**config.mk**
```make
export PLATFORM = asap7
export DESIGN_NAME = fighter_ctrl_flat
export DESIGN_NICKNAME = d
export VERILOG_FILES = /design/src/rtl/fighter_ctrl_if.sv /design/src/rtl/fighter_ctrl.sv /design/src/flat_wrapper.sv
export SDC_FILE = /design/constraint.sdc
export NUM_CORES = 1
export LEC_CHECK = 0
export ABC_CLOCK_PERIOD_IN_PS = 663
export BUFFER_PORTS_ARGS = -buffer_cell BUFx2_ASAP7_75t_R
export CORE_ASPECT_RATIO = 0.9
export CORE_MARGIN = 1
export CORE_UTILIZATION = 46
export CORNER = TC
export DETAILED_ROUTE_END_ITERATION = 8
export GPL_ROUTABILITY_DRIVEN = 0
export HOLD_SLACK_MARGIN = 5.0
export PLACE_DENSITY = 0.74
export SLEW_MARGIN = 30
export SYNTH_ARGS = -nofsm -noshare
export SYNTH_HDL_FRONTEND = slang
export SYNTH_SLANG_ARGS = --single-unit
```
**constraint.sdc**
```tcl
# times in ps, capacitances in fF
create_clock -name sys_clk -period 663 [get_ports sys_clk]
set_input_delay 165.75 -clock sys_clk [delete_from_list [all_inputs] [get_ports sys_clk]]
set_output_delay 165.75 -clock sys_clk [all_outputs]
set_load 3 [all_outputs]
```
**src/rtl/fighter_ctrl_if.sv**
```systemverilog
// fighter_ctrl_if: per-frame control inputs and registered fighter status outputs
//   master drives frame_tick, btn {block, attack, right, left} and hit
//   slave drives state, position, sprite and attack_active
interface fighter_ctrl_if #(
    parameter int POSITION_DEPTH     = 10,
    parameter int SPRITE_INDEX_DEPTH = 5
);
    logic                          frame_tick;
    logic [3:0]                    btn;
    logic                          hit;
    logic [2:0]                    state;
    logic [POSITION_DEPTH-1:0]     position;
    logic [SPRITE_INDEX_DEPTH-1:0] sprite;
    logic                          attack_active;
    modport master (output frame_tick, btn, hit, input state, position, sprite, attack_active);
    modport slave (input frame_tick, btn, hit, output state, position, sprite, attack_active);
endinterface

```
**src/rtl/fighter_ctrl.sv**
```systemverilog
// fighter_ctrl: per-frame fighter state machine with walking, attacking, blocking and hitstun
//   sys_clk : clock
//   rst     : asynchronous active-low reset
//   bus     : slave side of fighter_ctrl_if (frame_tick, btn, hit in; state, position, sprite, attack_active out)
module fighter_ctrl #(
    parameter int POSITION_DEPTH     = 10,
    parameter int SPRITE_INDEX_DEPTH = 5,
    parameter int POS_MIN            = 0,
    parameter int POS_MAX            = 576,
    parameter int START_POS          = 64,
    parameter int WALK_SPEED         = 4,
    parameter int ATTACK_FRAMES      = 12,
    parameter int ACTIVE_START       = 4,
    parameter int ACTIVE_END         = 7,
    parameter int HITSTUN_FRAMES     = 16,
    parameter int ANIM_DIV           = 4
) (
    input logic           sys_clk,
    input logic           rst,
    fighter_ctrl_if.slave bus
);
    localparam int PW = POSITION_DEPTH + 1;
    typedef enum logic [2:0] {IDLE = 3'd0, WALK_L, WALK_R, ATTACK, BLOCK, HITSTUN} state_t;
    state_t                        state_q, ns;
    logic [POSITION_DEPTH-1:0]     pos_q, pos_n;
    logic [PW-1:0]                 pos_x, pos_l, pos_r;
    logic [7:0]                    cnt_q, cnt_n, div_q, div_n;
    logic [1:0]                    ph_q, ph_n;
    logic                          pend_q, pend, entered, changed, div_wrap, act_q;
    logic [SPRITE_INDEX_DEPTH-1:0] spr_q;
    always_comb begin
        pend = pend_q | bus.hit;
        ns = state_q > HITSTUN               ? IDLE :
             pend && state_q == BLOCK        ? BLOCK :
             pend                            ? HITSTUN :
             state_q == ATTACK               ? (cnt_q == 8'(ATTACK_FRAMES - 1) ? IDLE : ATTACK) :
             state_q == HITSTUN              ? (cnt_q == 8'(HITSTUN_FRAMES - 1) ? IDLE : HITSTUN) :
             bus.btn[3]                      ? BLOCK :
             bus.btn[2]                      ? ATTACK :
             bus.btn[1:0] == 2'b01           ? WALK_L :
             bus.btn[1:0] == 2'b10           ? WALK_R : IDLE;
        changed = ns != state_q;
        // a hit taken while already in hitstun is a fresh entry for the frame counter
        entered = changed || (pend && ns == HITSTUN);
        cnt_n = entered ? 8'd0 : cnt_q + {7'd0, cnt_q != 8'hFF};
        div_wrap = div_q == 8'(ANIM_DIV - 1);
        div_n = changed || div_wrap ? 8'd0 : div_q + 8'd1;
        ph_n = changed ? 2'd0 : ph_q + {1'b0, div_wrap};
        // widened by one bit so a step past either bound is caught before it can wrap
        pos_x = {1'b0, pos_q};
        pos_l = pos_x - PW'(WALK_SPEED);
        pos_r = pos_x + PW'(WALK_SPEED);
        pos_n = ns == WALK_L ? (pos_x < PW'(POS_MIN) + PW'(WALK_SPEED) ? POSITION_DEPTH'(POS_MIN) : pos_l[POSITION_DEPTH-1:0]) :
                ns == WALK_R ? (pos_r > PW'(POS_MAX) ? POSITION_DEPTH'(POS_MAX) : pos_r[POSITION_DEPTH-1:0]) : pos_q;
    end
    always_ff @(posedge sys_clk or negedge rst) begin
        if (!rst) begin
            state_q <= IDLE;
            pos_q   <= POSITION_DEPTH'(START_POS);
            cnt_q   <= 8'd0;
            div_q   <= 8'd0;
            ph_q    <= 2'd0;
            pend_q  <= 1'b0;
            spr_q   <= '0;
            act_q   <= 1'b0;
        end else if (bus.frame_tick) begin
            state_q <= ns;
            pos_q   <= pos_n;
            cnt_q   <= cnt_n;
            div_q   <= div_n;
            ph_q    <= ph_n;
            pend_q  <= 1'b0;
            spr_q   <= SPRITE_INDEX_DEPTH'({ns, ph_n});
            act_q   <= ns == ATTACK && cnt_n >= 8'(ACTIVE_START) && cnt_n <= 8'(ACTIVE_END);
        end else begin
            pend_q  <= pend;
        end
    end
    assign bus.state         = state_q;
    assign bus.position      = pos_q;
    assign bus.sprite        = spr_q;
    assign bus.attack_active = act_q;
endmodule

```
**src/flat_wrapper.sv**
```systemverilog
// flat-port wrapper written by rule: the top's interface ports become plain ports
module fighter_ctrl_flat 
#(
    parameter int POSITION_DEPTH     = 10,
    parameter int SPRITE_INDEX_DEPTH = 5,
    parameter int POS_MIN            = 0,
    parameter int POS_MAX            = 576,
    parameter int START_POS          = 64,
    parameter int WALK_SPEED         = 4,
    parameter int ATTACK_FRAMES      = 12,
    parameter int ACTIVE_START       = 4,
    parameter int ACTIVE_END         = 7,
    parameter int HITSTUN_FRAMES     = 16,
    parameter int ANIM_DIV           = 4
)
  (sys_clk, rst, bus_frame_tick, bus_btn, bus_hit, bus_state, bus_position, bus_sprite, bus_attack_active);
  fighter_ctrl_if #(.POSITION_DEPTH(POSITION_DEPTH), .SPRITE_INDEX_DEPTH(SPRITE_INDEX_DEPTH)) bus_i ();
  input logic sys_clk;
  input logic rst;
  input wire logic [$bits(bus_i.frame_tick)-1:0] bus_frame_tick;
  input wire logic [$bits(bus_i.btn)-1:0] bus_btn;
  input wire logic [$bits(bus_i.hit)-1:0] bus_hit;
  output wire logic [$bits(bus_i.state)-1:0] bus_state;
  output wire logic [$bits(bus_i.position)-1:0] bus_position;
  output wire logic [$bits(bus_i.sprite)-1:0] bus_sprite;
  output wire logic [$bits(bus_i.attack_active)-1:0] bus_attack_active;
  assign bus_i.frame_tick = bus_frame_tick;
  assign bus_i.btn = bus_btn;
  assign bus_i.hit = bus_hit;
  assign bus_state = bus_i.state;
  assign bus_position = bus_i.position;
  assign bus_sprite = bus_i.sprite;
  assign bus_attack_active = bus_i.attack_active;
  fighter_ctrl #(.POSITION_DEPTH(POSITION_DEPTH), .SPRITE_INDEX_DEPTH(SPRITE_INDEX_DEPTH), .POS_MIN(POS_MIN), .POS_MAX(POS_MAX), .START_POS(START_POS), .WALK_SPEED(WALK_SPEED), .ATTACK_FRAMES(ATTACK_FRAMES), .ACTIVE_START(ACTIVE_START), .ACTIVE_END(ACTIVE_END), .HITSTUN_FRAMES(HITSTUN_FRAMES), .ANIM_DIV(ANIM_DIV)) u_core (.sys_clk(sys_clk), .rst(rst), .bus(bus_i));
endmodule
```
Word level (Yosys, flattened, before mapping)
Cells that the tools add are included.
{ "op_classes": {"bitwise_logic": 1, "reduce_logical": 8, "add_sub_neg": 5, "order_cmp": 5, "shift": 0, "div": 0, "muxes": 19, "n_eq_ne": 14, "n_mul": 0} }
{ "op_table": {"columns": ["cell", "count"], "rows": [
  ["$mux W10", 4],
  ["$mux W3", 9],
  ["$eq A8 B4 Y1 const B", 2],
  ["$mux W8", 2],
  ["$add A10 B3 Y11 const B", 1],
  ["$gt A11 B10 Y1 const B", 1],
  ["$lt A10 B3 Y1 const B", 1],
  ["$sub A10 B3 Y10 const B", 1],
  ["$eq A3 B2 Y1 const B", 3],
  ["$eq A3 B3 Y1 const B", 3],
  ["$add A8 B1 Y8", 1],
  ["$add A8 B1 Y8 const B", 1],
  ["$eq A8 B2 Y1 const B", 1],
  ["$ge A8 B3 Y1 const B", 1],
  ["$le A8 B3 Y1 const B", 1],
  ["$ne A8 B8 Y1 const B", 1],
  ["$mux W2", 3],
  ["$logic_and A1 B1 Y1", 4],
  ["$eq A3 B1 Y1 const B", 1],
  ["$gt A3 B3 Y1 const B", 1],
  ["$ne A3 B3 Y1", 1],
  ["$add A2 B1 Y2", 1],
  ["$eq A2 B1 Y1 const B", 1],
  ["$eq A2 B2 Y1 const B", 1],
  ["5 further kinds", 6]
]} }
{ "totals": {"latchBits": 0, "inputBits": 8, "mem_bits_rw": 0, "wordCells": 60, "ff_bits": 38, "n_memories": 0, "out_inout_bits": 19, "rom_bits": 0} }

Longest topological paths before layout
{ "depth": {"depth_word": 17, "mapped_depth": 11, "depth_no_buf": 7} }

Least setup slack after synthesis
Ideal clock, no wire load.
{ "synth_timing": {"path_kind": "input to register", "from": "in bus_frame_tick", "to": "reg u_core.div_q[7]", "cell_stages": 8, "t_required_ps": 641.5, "arrival_ps": 420.6, "setup_slack_ps": 220.9, "n_path_buf": 1, "setup_time_ps": 21.5, "cell_sequence": "BUFx2 -> INVx1 -> OR3x1 -> OR3x1 -> OR3x1 -> OR2x2 -> XOR2x2 -> AND3x1"} }
{ "synth_lines": {"columns": ["element", "line", "rtl"], "rows": [
  ["from (decl)", "flat_wrapper.sv:20", "input wire logic [$bits(bus_i.frame_tick)-1:0] bus_frame_tick;"],
  ["to (signal assigned)", "fighter_ctrl.sv:70", "div_q <= div_n;"],
  ["to (decl)", "fighter_ctrl.sv:27", "logic [7:0] cnt_q, cnt_n, div_q, div_n;"]
]} }

==> impl_metrics.py <==
metrics = {
    "finish": {
        "layout-area-overhead-vs-synth_pct": 11.74,
        "nets": 313,
        "antennaDiodeCount": 0,
        "fillers": 403,
        "layout_cell_share_with_drive_strength_beyond_1_pct": 27.78,
    },
    "routing": {
        "drt.antenna.violating_nets": 0,
        "wl_um": 626,
        "via_per_inst": 7.055,
        "routed-wl-m3_um": 303,
        "wl_m2_um": 245,
        "vias": 2582,
        "drt_iter0_markers": 93,
        "route.m4.wl_um": 63,
        "drtPass1Iterations": 4,
        "drc": 0,
        "wl_per_cell_um": 1.710,
    },
    "setup_path": {
        "cp-start-kind": "flop",
        "reg2reg_setup_slack_ps": 227,
        "required_ps": 708,
        "worst-endpoint-arrival_ps": 481,
        "endpoint_kind": "flop",
        "crit_type": "reg -> reg",
        "critical_path.max_fanout": 16,
    },
    "timing": {
        "timing_hold_violations_final": 0,
        "fin_worst_skew_ps": 5.161,
        "postLayoutSetupSlackWorst_ps": 227.3,
        "worst_slew_pin_slew_ps": 140.6,
        "finalCriticalPeriod_ps": 435.7,
        "tns_ps": 0,
        "slew_viol_final": 0,
        "setup_viol": 0,
        "maxClockFrequency_mhz": 2295,
        "max_slew_margin_pct": 56.07,
        "finalCritPeriodShare_pct": 65.72,
        "rsz_0062_raised_after_global_routing": "false",
    },
    "synthesis": {
        "synthDominantCellAreaShare_pct": 34.15,
        "synth_warnings": 1,
        "yosysMostFrequentCell": "DFFASRHQNx1_ASAP7_75t_R",
        "synth.distinct_cells": 43,
        "most_common_flop_cell_mapped_by_yosys": "DFFASRHQNx1_ASAP7_75t_R",
        "synth_seq_area_share_pct": 34.15,
        "synth.cell_area_sq_um": 34.41,
        "synth.area.top_cells": "DFFASRHQNx1_ASAP7_75t_R 34%, OAI21x1_ASAP7_75t_R 4.7%, NAND2x1_ASAP7_75t_R 4.1%",
        "synth_area_leader_cell": "DFFASRHQNx1_ASAP7_75t_R",
        "yosys_register_bits": 31,
        "synth.avg_cell_area_sq_um": 0.1318,
        "synth-async-reset-ratio_pct": 100.0,
        "cell_types_with_the_highest_counts_after_synthesis": "31 x DFFASRHQNx1_ASAP7_75t_R, 28 x INVx1_ASAP7_75t_R, 16 x NAND2x1_ASAP7_75t_R",
        "synthesis.instances": 261,
    },
    "placement": {
        "io_buffer_count": 24,
        "dp.final_hpwl_um": 470.2,
        "dp_slack_ps": 172.3,
    },
    "global_route": {
        "maximum_number_of_pins_on_one_net_before_global_route_repair": 32,
        "grt_pass1_vias": 2314,
        "global_route.usage.total_pct": 6.964,
        "grt-ovfl-total": 0,
        "first_pass_grt_wire_length_mm": 1.035,
    },
    "clocking": {
        "clock-root-buffer": "BUFx2_ASAP7_75t_R",
        "hold_buffers": 0,
        "tritoncts": "built",
        "cts_buffers": 5,
        "clkLatencyLatePin_ps": 51,
        "cts_setup_buffers": 0,
        "clock_tree.buffer_depth": 2,
        "clk_pin_slew_ps": 31,
        "cts.htree.levels": 2,
        "post_cts_resized": 0,
        "clkSinkCount": 31,
    },
    "die": {
        "die-height_um": 10.20,
        "floorplan.initialDensity_pct": 46.83,
        "boundaryPins": 27,
        "floorplan.die.width_um": 11.12,
        "floorplan.rows": 30,
        "floorplan.core_area_sq_um": 73.48,
        "die_area_sq_um": 113.4,
    },
    "pwr": {
        "cellInternalPower_mw": 0.08570,
        "ir_worst_vdd_v": 0.0008793,
        "total_leakage_power_nw": 28.25,
        "seqPwrFrac_pct": 37.1,
        "clockPowerShare_pct": 26.5,
        "sw_frac_of_total_pct": 41.77,
        "p_per_area_nw_per_um2": 3829,
        "p_comb_share_pct": 36.4,
        "net-switching-power_mw": 0.06149,
    },
    "hold_path": {
        "min_delay_path_class": "reg -> reg",
    },
    "run": {
        "drv_cap": 0,
    },
    "status": {
        "run_status": "finished clean",
    },
}
-- metal layers --
layer	GRT usage [%]	part of all wire, %
M2	16.65	39
M5	1.640	2.1
M3	13.58	48
M7	0	0
M6	0	0
M4	2.026	10
-- power by group through the flow --
stage          logic, mW  registers (mW)  clock network (mW)
3_3_place_gp      0.0532          0.0557                   0
2_1_floorplan     0.0528          0.0497                   0
5_1_grt           0.0564          0.0552              0.0409
3_5_place_dp      0.0535          0.0558                   0
4_1_cts           0.0537          0.0545              0.0392
6_report          0.0536          0.0546              0.0391
-- cell families after synthesis --
family	share of synthesized area [%]
xor gates and xnor gates	4.195
other	0.2542
buffers and inverters	9.025
DFF	34.15
AOI/OAI and AO/OA	26.36
and+or+nand+nor	26.02
-- layout make-up --
| type | count | area [sq um] | area share [%] |
|---|---|---|---|
| Tie cell | 33 | 1.443 | 3.754 |
| Clock buffer | 7 | 0.7436 | 1.934 |
| Inverter | 30 | 1.385 | 3.603 |
| Clock inverter | 1 | 0.07290 | 0.1896 |
| Multi-Input combinational cell | 179 | 19.46 | 50.63 |
| Timing Repair Buffer | 25 | 1.837 | 4.778 |
| Sequential cell | 31 | 11.75 | 30.57 |
| Tap cell | 60 | 1.750 | 4.551 |
-- through the flow --
stage | hold WS, ps | area, sq um | cells | utilization (%) | power, mW
2_1_floorplan | 63.25 | 35.76 | 292 | - | 0.1026
3_3_place_gp | 68.67 | 37.63 | 358 | 51.21 | 0.1088
3_5_place_dp | 69.41 | 37.63 | 358 | 51.21 | 0.1093
4_1_cts | 67.86 | 38.45 | 366 | 52.32 | 0.1474
5_1_grt | 70.82 | 38.45 | 366 | 52.32 | 0.1525
6_report | 67.49 | 38.45 | 366 | 52.32 | 0.1472
-- sequential cells by signal (all words and copies together), names as in the netlist --
name                      count
u_core.bus.sprite             5
u_core.pend_q                 1
u_core.bus.attack_active      1
u_core.bus.position           8
u_core.div_q                  8
u_core.cnt_q                  8
-- final timing paths --
| path | start | to | depth (start not counted) |
|---|---|---|---|
| max | u_core.bus.sprite[4] | u_core.bus.position[4] | 7 |
| min | u_core.bus.position[6] | u_core.bus.position[6] | 1 |
| max reg2reg | u_core.bus.sprite[4] | u_core.bus.position[4] | 7 |
| min reg2reg | u_core.bus.position[6] | u_core.bus.position[6] | 1 |
| max in group asynchronous | rst | u_core.bus.position[6] | 1 |
| min in group asynchronous | rst | u_core.bus.position[7] | 1 |
-- layout by cell type, fill, tap and decap left out, types with 3 or more instances in the layout --
cell type,n
OR4x1_ASAP7_75t_R,3
AO22x1_ASAP7_75t_R,6
AND2x2_ASAP7_75t_R,11
TIEHIx1_ASAP7_75t_R,31
OR2x2_ASAP7_75t_R,3
OAI21x1_ASAP7_75t_R,14
OA211x2_ASAP7_75t_R,7
AO21x1_ASAP7_75t_R,14
INVx1_ASAP7_75t_R,28
AO221x1_ASAP7_75t_R,3
XOR2x2_ASAP7_75t_R,4
BUFx2_ASAP7_75t_R,29
AND5x1_ASAP7_75t_R,4
NAND2x1_ASAP7_75t_R,16
OA21x2_ASAP7_75t_R,10
AOI21x1_ASAP7_75t_R,4
AND3x1_ASAP7_75t_R,15
AO32x1_ASAP7_75t_R,3
OR3x1_ASAP7_75t_R,13
NOR2x1_ASAP7_75t_R,12
AND4x1_ASAP7_75t_R,10
OAI22x1_ASAP7_75t_R,4
XNOR2x2_ASAP7_75t_R,5
DFFASRHQNx1_ASAP7_75t_R,31
-- critical path, stage by stage (launching register included) --
cell and delay (ps):
DFFASRHQNx1_ASAP7_75t_R 101, XOR2x2_ASAP7_75t_R 41, AO21x1_ASAP7_75t_R 25, OAI22x1_ASAP7_75t_R 39
NOR3x1_ASAP7_75t_R 36, AO32x1_ASAP7_75t_R 87, AO33x2_ASAP7_75t_R 70, AO221x1_ASAP7_75t_R 29
(Power assumes the default switching activity.)
